## config.mk

```make
export PLATFORM = asap7
export DESIGN_NAME = apb_timer_periph
export DESIGN_NICKNAME = d
export VERILOG_FILES = /design/src/rtl/timer_pkg.sv /design/src/rtl/timer_core.sv /design/src/rtl/apb_timer_periph.sv
export SDC_FILE = /design/constraint.sdc
export NUM_CORES = 1
export LEC_CHECK = 0
export ABC_CLOCK_PERIOD_IN_PS = 770
export BUFFER_PORTS_ARGS = -buffer_cell BUFx2_ASAP7_75t_R
export CAP_MARGIN = 25
export CORE_MARGIN = 1
export CORE_UTILIZATION = 50
export CORNER = WC
export DETAILED_ROUTE_END_ITERATION = 6
export GPL_TIMING_DRIVEN = 0
export PLACE_DENSITY = 0.71
export SYNTH_ARGS = -nofsm -noshare
export SYNTH_HDL_FRONTEND = slang
export SYNTH_HIERARCHICAL = 1
export SYNTH_MINIMUM_KEEP_SIZE = 0
export SYNTH_SLANG_ARGS = --single-unit
export TNS_END_PERCENT = 100
```

## constraint.sdc

```tcl
# times in ps, capacitances in fF
create_clock -name PCLK -period 770 [get_ports PCLK]
set_clock_uncertainty 10 [all_clocks]
set_input_delay 0 -clock PCLK [delete_from_list [all_inputs] [get_ports PCLK]]
set_output_delay 0 -clock PCLK [all_outputs]
set_load 0.5 [all_outputs]
```

## src/rtl/timer_pkg.sv

```systemverilog
// Purpose: shared register map and bit positions for the APB timer peripheral.
// Latency: n/a (constants only).
// Backpressure: n/a.
package timer_pkg;

  // Word offsets decoded from PADDR[4:2]
  localparam logic [2:0] TIM_CR  = 3'd0;
  localparam logic [2:0] TIM_PSC = 3'd1;
  localparam logic [2:0] TIM_ARR = 3'd2;
  localparam logic [2:0] TIM_CNT = 3'd3;
  localparam logic [2:0] TIM_SR  = 3'd4;
  localparam logic [2:0] TIM_CCR = 3'd5;

  // Control register fields
  localparam int CR_EN   = 0;
  localparam int CR_OPM  = 1;
  localparam int CR_UIE  = 2;
  localparam int CR_CCIE = 3;
  localparam int CR_BITS = 4;

  // Status register fields (write-1-to-clear)
  localparam int SR_UIF  = 0;
  localparam int SR_CCIF = 1;
  localparam int SR_BITS = 2;

endpackage

```

## src/rtl/timer_core.sv

```systemverilog
// Purpose: prescaler, up-counter with auto-reload, compare match and event pulses.
// Latency: events are combinational in the tick cycle; counter updates on the tick edge.
// Backpressure: none; a software CNT write overrides the tick update and restarts the prescaler.
module timer_core #(
  parameter int CNT_W = 32,
  parameter int PSC_W = 16
) (
  input  logic             clk_i,
  input  logic             rst_i,
  input  logic             en_i,
  input  logic             opm_i,
  input  logic [PSC_W-1:0] psc_i,
  input  logic [CNT_W-1:0] arr_i,
  input  logic [CNT_W-1:0] ccr_i,
  input  logic             cnt_wr_i,
  input  logic [CNT_W-1:0] cnt_wdata_i,
  output logic [CNT_W-1:0] cnt_o,
  output logic             uif_set_o,
  output logic             ccif_set_o,
  output logic             opm_stop_o
);

  logic [PSC_W-1:0] psc_cnt_q, psc_cnt_d;
  logic [CNT_W-1:0] cnt_q, cnt_d;
  logic             tick;
  logic             at_arr;

  // >= rather than == so that lowering PSC below the running count ticks
  // straight away instead of waiting for the prescaler to wrap.
  assign tick       = en_i & (psc_cnt_q >= psc_i);
  assign at_arr     = (cnt_q == arr_i);
  // Decisions use the pre-update counter value.
  assign uif_set_o  = tick & at_arr;
  assign ccif_set_o = tick & (cnt_q == ccr_i);
  assign opm_stop_o = uif_set_o & opm_i;
  assign cnt_o      = cnt_q;

  // Prescaler: held at zero while disabled, restarts on tick or CNT write
  always_comb begin
    psc_cnt_d = psc_cnt_q + PSC_W'(1);
    if (!en_i || cnt_wr_i || tick) begin
      psc_cnt_d = '0;
    end
  end

  // Counter: software write wins, otherwise reload at ARR or increment
  // (a value above ARR simply runs on and wraps naturally at 2^CNT_W).
  always_comb begin
    cnt_d = cnt_q;
    if (cnt_wr_i) begin
      cnt_d = cnt_wdata_i;
    end else if (tick) begin
      cnt_d = at_arr ? '0 : cnt_q + CNT_W'(1);
    end
  end

  // State registers
  always_ff @(posedge clk_i or posedge rst_i) begin
    if (rst_i) begin
      psc_cnt_q <= '0;
      cnt_q     <= '0;
    end else begin
      psc_cnt_q <= psc_cnt_d;
      cnt_q     <= cnt_d;
    end
  end

endmodule

```

## src/rtl/apb_timer_periph.sv

```systemverilog
// Purpose: APB completer wrapping timer_core with register file, W1C status and irq.
// Latency: one wait state per transfer; PREADY high in the second access cycle.
// Backpressure: PREADY never high on consecutive cycles; irq is registered (flag + 1 cycle).
module apb_timer_periph
  import timer_pkg::*;
#(
  parameter int CNT_W = 32,
  parameter int PSC_W = 16
) (
  input  logic        PCLK,
  input  logic        PRESET,
  input  logic [31:0] PADDR,
  input  logic        PWRITE,
  input  logic        PENABLE,
  input  logic [31:0] PWDATA,
  input  logic        PSEL,
  output logic [31:0] PRDATA,
  output logic        PREADY,
  output logic        timer_irq
);

  logic [CR_BITS-1:0] cr_q, cr_d;
  logic [PSC_W-1:0]   psc_q, psc_d;
  logic [CNT_W-1:0]   arr_q, arr_d;
  logic [CNT_W-1:0]   ccr_q, ccr_d;
  logic [SR_BITS-1:0] sr_q, sr_d;
  logic [31:0]        prdata_q;
  logic               pready_q;
  logic               irq_q;

  logic [2:0]         reg_sel;
  logic               access;
  logic               wr_en;
  logic               rd_en;
  logic               cnt_wr;
  logic [31:0]        rdata;
  logic [CNT_W-1:0]   cnt;
  logic               uif_set;
  logic               ccif_set;
  logic               opm_stop;

  // Address bits outside the word index and unused data bits are don't-care.
  logic unused_bits;
  assign unused_bits = ^{PADDR[31:5], PADDR[1:0], PWDATA};

  assign reg_sel = PADDR[4:2];
  // The first access cycle is the only one that acts; the PREADY cycle is inert.
  assign access  = PSEL & PENABLE & ~pready_q;
  assign wr_en   = access & PWRITE;
  assign rd_en   = access & ~PWRITE;
  assign cnt_wr  = wr_en & (reg_sel == TIM_CNT);

  timer_core #(
    .CNT_W (CNT_W),
    .PSC_W (PSC_W)
  ) u_core (
    .clk_i       (PCLK),
    .rst_i       (PRESET),
    .en_i        (cr_q[CR_EN]),
    .opm_i       (cr_q[CR_OPM]),
    .psc_i       (psc_q),
    .arr_i       (arr_q),
    .ccr_i       (ccr_q),
    .cnt_wr_i    (cnt_wr),
    .cnt_wdata_i (PWDATA[CNT_W-1:0]),
    .cnt_o       (cnt),
    .uif_set_o   (uif_set),
    .ccif_set_o  (ccif_set),
    .opm_stop_o  (opm_stop)
  );

  // Register next-state: software writes first, then hardware events on top
  always_comb begin
    cr_d  = cr_q;
    psc_d = psc_q;
    arr_d = arr_q;
    ccr_d = ccr_q;
    sr_d  = sr_q;
    if (wr_en) begin
      case (reg_sel)
        TIM_CR:  cr_d  = PWDATA[CR_BITS-1:0];
        TIM_PSC: psc_d = PWDATA[PSC_W-1:0];
        TIM_ARR: arr_d = PWDATA[CNT_W-1:0];
        TIM_CCR: ccr_d = PWDATA[CNT_W-1:0];
        TIM_SR:  sr_d  = sr_q & ~PWDATA[SR_BITS-1:0];
        default: ;
      endcase
    end
    // One-pulse stop; a CR write on the same edge carries software's intent.
    if (opm_stop && !(wr_en && (reg_sel == TIM_CR))) begin
      cr_d[CR_EN] = 1'b0;
    end
    // Hardware set beats a simultaneous W1C so no event is lost.
    if (uif_set) begin
      sr_d[SR_UIF] = 1'b1;
    end
    if (ccif_set) begin
      sr_d[SR_CCIF] = 1'b1;
    end
  end

  // Read mux; undefined bits and unmapped offsets return zero
  always_comb begin
    rdata = '0;
    case (reg_sel)
      TIM_CR:  rdata[CR_BITS-1:0] = cr_q;
      TIM_PSC: rdata[PSC_W-1:0]   = psc_q;
      TIM_ARR: rdata[CNT_W-1:0]   = arr_q;
      TIM_CNT: rdata[CNT_W-1:0]   = cnt;
      TIM_SR:  rdata[SR_BITS-1:0] = sr_q;
      TIM_CCR: rdata[CNT_W-1:0]   = ccr_q;
      default: ;
    endcase
  end

  // Register file, handshake, read capture and interrupt
  always_ff @(posedge PCLK or posedge PRESET) begin
    if (PRESET) begin
      cr_q     <= '0;
      psc_q    <= '0;
      arr_q    <= '0;
      ccr_q    <= '0;
      sr_q     <= '0;
      prdata_q <= '0;
      pready_q <= 1'b0;
      irq_q    <= 1'b0;
    end else begin
      cr_q     <= cr_d;
      psc_q    <= psc_d;
      arr_q    <= arr_d;
      ccr_q    <= ccr_d;
      sr_q     <= sr_d;
      pready_q <= access;
      if (rd_en) begin
        prdata_q <= rdata;
      end
      irq_q <= (sr_q[SR_UIF] & cr_q[CR_UIE]) | (sr_q[SR_CCIF] & cr_q[CR_CCIE]);
    end
  end

  assign PRDATA    = prdata_q;
  assign PREADY    = pready_q;
  assign timer_irq = irq_q;

endmodule

```

==> flow_summary.rst, run 1 <==
.. list-table::
   :header-rows: 1

   * - Metric
     - Value
   * - Relative area change from synthesis to final layout
     - 24.74%
   * - Detailed-route wire length per cell
     - 2.560 µm
   * - Inserted Clock Buffers
     - 17
   * - Share of the yosys chip area belonging to registers
     - 41.20%
   * - Post-route DRC
     - 0
   * - Adder and majority cell fraction of the synthesized area
     - 0.1698%
   * - Insertion delay to the later sink of the worst-skew pair
     - 130 ps
   * - H-tree Lvls
     - 4
   * - Logic depth of the worst setup path including buffers
     - 11
   * - Worst setup EP type
     - flop
   * - Resize count post-CTS
     - 0
   * - Placed instance area
     - 172.2 µm²
   * - Number of detailed-route iterations in the first pass
     - 5
   * - Endpoint of the worst register-to-register path
     - u_core/cnt_o[28]$_DFFE_PP0P_
   * - IO Count
     - 103
   * - Worst path top cell family by delay
     - buffers and inverters
   * - Largest net degree at the start of global routing
     - 39
   * - Tot GR Track Use
     - 13.77%
   * - Worst path bufs/invs
     - 5
   * - Iteration-0 DRC Markers
     - 478
   * - Half-perimeter wire length of the detailed placement result
     - 3.137 mm
   * - Worst Max-Slew Pin Slew
     - 155.9 ps
   * - Die X-Extent
     - 19.58 µm
   * - Cell leakage power
     - 1959 nW
   * - Footprint of the multi-input gates
     - 75.41 µm²
   * - Maximum fanout count along the critical path
     - 10
   * - Maximum ir drop on the vdd rail
     - 1.643 mV
   * - Routed wire length
     - 4.331 mm
   * - Post-layout nets
     - 1620
   * - Area occupied by registers
     - 63.69 µm²
   * - Final global-route overflow total
     - 0
   * - RSZ-0062 raised after global routing
     - false
   * - Final core utilization
     - 63.58%
   * - Tmin final
     - 752.2 ps
   * - Core area
     - 303.3 µm²
   * - RD Place Congestion
     - 0.6165
   * - Worst Setup Start Kind
     - flop
   * - Global-route wire length before repair
     - 6.453 mm
   * - Xor-xnor portion of the synthesized cell area
     - 7.159%
   * - Register-to-register setup slack
     - 18 ps
   * - Maximum clock path buffer count
     - 2
   * - Starting density of the core
     - 50.97%
   * - Fraction of the mapped netlist area in simple logic gates
     - 17.58%
   * - Number of distinct library cell variants in the gate-level netlist after synthesis
     - 52
   * - Hold violation count in the final report
     - 0
   * - Die Span Y
     - 19.58 µm
   * - Placement Rows
     - 64
   * - Synthesized instance count
     - 1097
   * - Clock tree from TritonCTS
     - done
   * - Final instance area
     - 192.8 µm²
   * - Overall die area
     - 383.5 µm²
   * - Post-detailed-route count of antenna-violating nets
     - 0
   * - Crit path DAT
     - 838 ps
   * - Startpoint of the worst register-to-register path
     - PREADY$_DFF_PP0_
   * - Via count of the first global-routing pass
     - 11240
   * - Slew Limit Headroom
     - 51.27%
   * - Final critical-path share of the clock period
     - 97.69%
   * - Dominant register cell in the synthesized netlist
     - DFFASRHQNx1_ASAP7_75t_R
   * - Max capacitance violation total
     - 0
   * - Critical path origin
     - PREADY$_DFF_PP0_
   * - Most frequent cell on the critical path
     - BUFx2_ASAP7_75t_R
   * - Buffers on Ports
     - 73
   * - FF-to-FF path depth
     - 11
   * - Dominant combinational cell family by area after synthesis
     - compound AO/OA/AOI/OAI gates
   * - Share of cells above drive strength 1
     - 41.50%
   * - Via count of the routed design
     - 12610
   * - Number of buffers added for setup after CTS
     - 0
   * - Hold Slack
     - 5.683 ps
   * - Avg Vias per Cell
     - 7.450
   * - Ant diodes
     - 0
   * - Result of the run
     - completed
   * - CP cell instances
     - AND5x2 -> BUFx6f -> BUFx2 -> AND3x1 -> BUFx2 -> OR4x1 -> OAI21x1 -> BUFx2 -> AO21x1 -> AO221x1 -> BUFx2
   * - Final-layout setup total negative slack
     - 0 ps
   * - Min-delay worst type
     - in2reg
   * - Max stage delay on crit path
     - 113 ps
   * - Clock-pin slew on the worst setup and hold paths
     - 27 ps
   * - Slowest-stage cell, CP
     - DFFASRHQNx1_ASAP7_75t_R
   * - Final number of setup-violating endpoints
     - 0
   * - Capturing element of the worst setup path
     - u_core/cnt_o[28]$_DFFE_PP0P_
   * - Fmax
     - 1.329 GHz
   * - Worst setup path class
     - reg2reg
   * - Compound-cell area share of the yosys netlist
     - 23.87%
   * - Root buffer cell
     - BUFx4_ASAP7_75t_R
   * - PD cells
     - 3568 mW/mm²
   * - Fraction of registers with async set or reset after synthesis
     - 100.0%
   * - Count of synthesis-stage warnings from yosys
     - 33
   * - Worst Path Required
     - 856 ps
   * - Final count of pins violating max slew
     - 0
   * - Mapped cell area
     - 154.6 µm²
   * - Sinks on the clock net
     - 168
   * - Number of hold buffers added after cts
     - 188
   * - Final-layout fill cell count
     - 1566
   * - Avg Inst Size Synth
     - 0.1409 µm²
   * - Total of flip-flops plus latches after synthesis
     - 168
[area by class of cell]
type / count / share of cell area, %
multi-input cells: 668 / 39.11
tie cells: 168 / 3.811
well taps: 128 / 1.936
inverters: 192 / 4.416
repair buffers: 269 / 10.68
clock buffers: 17 / 1.747
flip-flops and latches: 168 / 33.03
plain buffers: 67 / 3.607
clock inverters: 15 / 1.664
[placed cells by master, fill, tap and decap left out, drive strengths merged, types with 2 or more instances in the layout]
cell type,synthesis,final
BUF,67,353
INV,192,200
DFFASRHQN,168,168
TIEHI,2,168
OA21,109,109
NAND2,105,105
AO21,40,40
AND3,40,40
XOR2,35,35
XNOR2,34,34
AO32,33,33
OAI21,30,30
OR2,23,23
NOR2,23,23
OA22,20,20
OR3,19,19
AND2,19,19
AO221,18,18
OR4,16,16
AND4,15,15
AO22,13,13
OR5,12,12
AOI21,11,11
AOI22,8,8
OAI22,8,8
CKINVDC,0,7
OA211,6,6
AND5,6,6
AO222,5,5
OA31,4,4
NAND3,4,4
OA222,3,3
AO33,2,2
MAJ,2,2
AOI211,2,2
[worst min path at each step]
stage,from,end,slack (ps),cells after the start
final,PWDATA[19],ccr_q[19]$_DFFE_PP0P_,6,7
after global routing,PWDATA[19],arr_q[19]$_DFFE_PP0P_,0.7,7
after CTS,PWDATA[17],u_core/cnt_o[17]$_DFFE_PP0P_,0.2,6
after detailed placement,PRESET,psc_q[8]$_DFFE_PP0P_,16,2
after global placement,PWDATA[31],ccr_q[31]$_DFFE_PP0P_,36,2
after floorplan,PWDATA[19],u_core/cnt_o[19]$_DFFE_PP0P_,0.5,2
[cell usage after synthesis, types with 3 or more instances]
library cell             count  share of area (%)
INVx1_ASAP7_75t_R          190                5.4
DFFASRHQNx1_ASAP7_75t_R    168                 41
OA21x2_ASAP7_75t_R         109                7.2
NAND2x1_ASAP7_75t_R        102                5.8
AO21x1_ASAP7_75t_R          39                2.2
AND3x1_ASAP7_75t_R          38                2.2
BUFx2_ASAP7_75t_R           37                1.7
XOR2x2_ASAP7_75t_R          35                3.6
XNOR2x2_ASAP7_75t_R         34                3.5
AO32x1_ASAP7_75t_R          33                2.5
OAI21x1_ASAP7_75t_R         30                2.3
OR2x2_ASAP7_75t_R           23                1.3
NOR2x1_ASAP7_75t_R          21                1.2
OA22x2_ASAP7_75t_R          20                1.9
OR3x1_ASAP7_75t_R           19                1.1
AND2x2_ASAP7_75t_R          18                1.0
AO221x1_ASAP7_75t_R         18                1.7
OR4x1_ASAP7_75t_R           16                1.1
BUFx3_ASAP7_75t_R           14               0.79
AND4x1_ASAP7_75t_R          13               0.86
AO22x1_ASAP7_75t_R          13                1.1
OR5x1_ASAP7_75t_R           12               0.91
AOI21x1_ASAP7_75t_R         11               0.83
AOI22x1_ASAP7_75t_R          8               0.75
OAI22x1_ASAP7_75t_R          8               0.75
BUFx12f_ASAP7_75t_R          7                1.2
OA211x2_ASAP7_75t_R          6               0.45
AND5x1_ASAP7_75t_R           5               0.38
AO222x2_ASAP7_75t_R          5               0.57
BUFx6f_ASAP7_75t_R           5               0.47
BUFx4f_ASAP7_75t_R           4               0.30
OA31x2_ASAP7_75t_R           4               0.57
NAND2x2_ASAP7_75t_R          3               0.28
NAND3x2_ASAP7_75t_R          3               0.57
OA222x2_ASAP7_75t_R          3               0.34
[stage by stage]
stage	setup slack, ps	total power, mW	std cells
floorplan	177.6	0.4448	1263
global route	10.71	0.7065	1692
global placement	-25.69	0.4876	1464
finish	17.82	0.6880	1692
detailed placement	64.71	0.4902	1468
CTS	32.36	0.6841	1688
[worst min-delay path: stages]
cell and delay, ps:
BUFx2_ASAP7_75t_R 23, BUFx2_ASAP7_75t_R 26, BUFx2_ASAP7_75t_R 27, BUFx2_ASAP7_75t_R 34
INVx1_ASAP7_75t_R 20, NAND2x1_ASAP7_75t_R 14, OA21x2_ASAP7_75t_R 23
[layer usage]
layer	part of all wire, %	GRT usage (%)	wire [µm]
M2	33	31.57	1423
M3	51	29.02	2193
M7	0	0	0
M6	0	0	0
M4	13	3.002	571
M5	3.3	3.526	142
[report_power, final]
part	internal [mW]	switching [mW]	leakage, nW	total [mW]
registers	0.226	0.0309	403	0.257
clock network	0.0840	0.0958	102	0.180
logic	0.139	0.111	1450	0.251
[logic make-up (layout without fill, tap and decap cells)]
group	Yosys count	after routing
and+or+nand+nor	283	283
DFF	168	168
adders and majority gates	2	2
other	2	168
AOI/OAI and AO/OA	314	314
buffers and inverters	259	560
xor gates and xnor gates	69	69
[sequential cells by signal, indices dropped and copies added, names as in the netlist]
register and flops:
arr_q 32, timer_irq 1, PREADY 1, sr_q 2, u_core/cnt_o 32, psc_q 16, cr_q 4, ccr_q 32
u_core/psc_cnt_q 16, PRDATA 32
(Power assumes the default switching activity.)
==> run 2: changes to the inputs <==
--- a/config.mk
+++ b/config.mk
@@ -13,7 +13,7 @@
 export CORNER = WC
 export DETAILED_ROUTE_END_ITERATION = 6
 export GPL_TIMING_DRIVEN = 0
-export PLACE_DENSITY = 0.71
+export PLACE_DENSITY = 0.75
 export SYNTH_ARGS = -nofsm -noshare
 export SYNTH_HDL_FRONTEND = slang
 export SYNTH_HIERARCHICAL = 1
==> flow_summary.rst, run 2 (synthesis results as in run 1) <==
.. list-table::
   :header-rows: 1

   * - Metric
     - Value
   * - Result of the run
     - completed (unchanged)
   * - Insertion delay to the later sink of the worst-skew pair
     - 131 ps (was 130 ps)
   * - Maximum clock path buffer count
     - 2 (unchanged)
   * - Final global-route overflow total
     - 0 (unchanged)
   * - RSZ-0062 raised after global routing
     - false (unchanged)
   * - Via count of the first global-routing pass
     - 11300 (was 11240)
   * - Relative area change from synthesis to final layout
     - 24.94% (was 24.74%)
   * - Global-route wire length before repair
     - 6.348 mm (was 6.453 mm)
   * - Total power draw
     - 688.1 µW (was 688.0 µW)
   * - Maximum fanout count along the critical path
     - 10 (unchanged)
   * - Placement Rows
     - 64 (unchanged)
   * - IO Count
     - 103 (unchanged)
   * - Min-delay worst type
     - in2reg (unchanged)
   * - Worst Max-Slew Pin Slew
     - 150.5 ps (was 155.9 ps)
   * - PD cells
     - 3563 mW/mm² (was 3568 mW/mm²)
   * - Detailed-route wire length per cell
     - 2.521 µm (was 2.560 µm)
   * - H-tree Lvls
     - 4 (unchanged)
   * - Slowest-stage cell, CP
     - DFFASRHQNx1_ASAP7_75t_R (unchanged)
   * - Routed wire length
     - 4.261 mm (was 4.331 mm)
   * - Clock-pin slew on the worst setup and hold paths
     - 27 ps (about the same)
   * - Die Span Y
     - 19.58 µm (unchanged)
   * - Core area
     - 303.3 µm² (unchanged)
   * - Hold violation count in the final report
     - 0 (unchanged)
   * - Via count of the routed design
     - 12610 (about the same)
   * - CP cell instances
     - AND5x2 -> BUFx6f -> BUFx2 -> AND3x1 -> BUFx2 -> OR4x1 -> OAI21x1 -> BUFx2 -> OA21x2 -> AO221x1 -> BUFx2 (was AND5x2 -> BUFx6f -> BUFx2 -> AND3x1 -> BUFx2 -> OR4x1 -> OAI21x1 -> BUFx2 -> AO21x1 -> AO221x1 -> BUFx2)
   * - Final-layout fill cell count
     - 1545 (was 1566)
   * - Resize count post-CTS
     - 0 (unchanged)
   * - Root buffer cell
     - BUFx4_ASAP7_75t_R (unchanged)
   * - Number of buffers added for setup after CTS
     - 0 (unchanged)
   * - Post-route DRC
     - 0 (unchanged)
   * - Ant diodes
     - 0 (unchanged)
   * - Starting density of the core
     - 50.97% (unchanged)
   * - Overall die area
     - 383.5 µm² (unchanged)
   * - Cell leakage power
     - 1961 nW (was 1959 nW)
   * - Worst setup path class
     - reg2reg (unchanged)
   * - Fmax
     - 1.337 GHz (was 1.329 GHz)
   * - Crit path DAT
     - 836 ps (was 838 ps)
   * - Least setup slack across all paths after layout
     - 21.98 ps (was 17.82 ps)
   * - Worst slack after detailed placement
     - 66.18 ps (was 64.71 ps)
   * - Clock tree from TritonCTS
     - done (unchanged)
   * - Tot GR Track Use
     - 13.46% (was 13.77%)
   * - Die X-Extent
     - 19.58 µm (unchanged)
   * - Half-perimeter wire length of the detailed placement result
     - 3.069 mm (was 3.137 mm)
   * - Iteration-0 DRC Markers
     - 363 (was 478)
   * - Most common cell after layout, fill and taps aside
     - BUFx2_ASAP7_75t_R (unchanged)
   * - RD Place Congestion
     - 0.6227 (was 0.6165)
   * - Largest net degree at the start of global routing
     - 39 (unchanged)
   * - Share of cells above drive strength 1
     - 41.42% (was 41.50%)
   * - Tmin final
     - 748.0 ps (was 752.2 ps)
   * - Avg Vias per Cell
     - 7.464 (was 7.450)
   * - Worst setup EP type
     - flop (unchanged)
   * - Most frequent cell on the critical path
     - BUFx2_ASAP7_75t_R (unchanged)
   * - Maximum ir drop on the vdd rail
     - 1.637 mV (was 1.643 mV)
   * - Worst Setup Start Kind
     - flop (unchanged)
   * - Number of hold buffers added after cts
     - 187 (was 188)
   * - Sinks on the clock net
     - 168 (unchanged)
   * - Inserted Clock Buffers
     - 17 (unchanged)
   * - Buffers on Ports
     - 73 (unchanged)
   * - Final number of setup-violating endpoints
     - 0 (unchanged)
   * - Post-detailed-route count of antenna-violating nets
     - 0 (unchanged)
   * - Max capacitance violation total
     - 0 (unchanged)
   * - Final critical-path share of the clock period
     - 97.15% (was 97.69%)
   * - Post-layout nets
     - 1618 (was 1620)
   * - Number of detailed-route iterations in the first pass
     - 4 (was 5)
   * - Slew Limit Headroom
     - 52.98% (was 51.27%)
   * - Final count of pins violating max slew
     - 0 (unchanged)
   * - Top library cells by usage in the layout, fill and taps aside
     - BUFx2_ASAP7_75t_R, INVx1_ASAP7_75t_R, DFFASRHQNx1_ASAP7_75t_R, TIEHIx1_ASAP7_75t_R, OA21x2_ASAP7_75t_R (unchanged)
   * - Max stage delay on crit path
     - 114 ps (was 113 ps)
   * - Worst Path Required
     - 858 ps (was 856 ps)
   * - Hold Slack
     - 1.518 ps (was 5.683 ps)
[run 2: layout make-up]
class / instances / area (µm²) / share of cell area [%]
Sequential cell: 168 / 63.69 / 32.98
Buffer: 67 / 6.955 / 3.601
Tie cell: 168 / 7.348 / 3.805
Tap cell: 128 / 3.732 / 1.933
Clock inverter: 15 / 3.470 / 1.797
Timing Repair Buffer: 267 / 20.65 / 10.69
Clock buffer: 17 / 3.368 / 1.744
Inverter: 192 / 8.515 / 4.409
Multi-Input combinational cell: 668 / 75.41 / 39.05
[run 2: worst paths after layout]
| path | from | end | slack, ps | cells past startpoint |
|---|---|---|---|---|
| worst max-delay path | PREADY$_DFF_PP0_ | u_core/cnt_o[20]$_DFFE_PP0P_ | 22 | 11 |
| worst min-delay path | PWDATA[11] | arr_q[11]$_DFFE_PP0P_ | 2 | 7 |
| worst max register to register | PREADY$_DFF_PP0_ | u_core/cnt_o[20]$_DFFE_PP0P_ | 22 | 11 |
| worst min register to register | PRDATA[17]$_DFFE_PP0P_ | PRDATA[17]$_DFFE_PP0P_ | 74 | 1 |
| max in group asynchronous | PRESET | ccr_q[31]$_DFFE_PP0P_ | 588 | 10 |
| min in group asynchronous | PRESET | psc_q[7]$_DFFE_PP0P_ | 22 | 8 |
[run 2: routing by layer]
metal / GRT usage [%] / wire, µm / part of all wire [%] / up-vias
M1: - / - / - / 4467
M2: 30.57 / 1406 / 33 / 6892
M3: 28.33 / 2147 / 50 / 1117
M4: 2.992 / 552 / 13 / 136
M5: 3.791 / 152 / 3.6 / 2
M6: 0 / 3 / 0.070 / 0
M7: 0 / 0 / 0 / -
[run 2: metrics by stage]
stage / util [%] / TNS [ps] / cell area [µm²] / cells
finish: 63.68 / 0 / 193.1 / 1690
global route: 63.68 / 0 / 193.1 / 1690
CTS: 63.63 / 0 / 193.0 / 1688
detailed placement: 56.88 / 0 / 172.5 / 1469
global placement: 56.35 / -960.7 / 170.9 / 1464
floorplan: - / 0 / 161.8 / 1263
[run 2: worst max-delay path: cells and delay by family (launching register included)]
kind            cells  cell delay, ps
buf+inv             5             263
compound gates      3             153
simple gates        3             168
flops               1             114
[run 2: report_power, final]
| part | internal (mW) | total [mW] | switching, mW |
|---|---|---|---|
| logic | 0.139 | 0.251 | 0.110 |
| registers | 0.226 | 0.258 | 0.0312 |
| clock network | 0.0841 | 0.180 | 0.0959 |
| total | 0.449 | 0.688 | 0.237 |
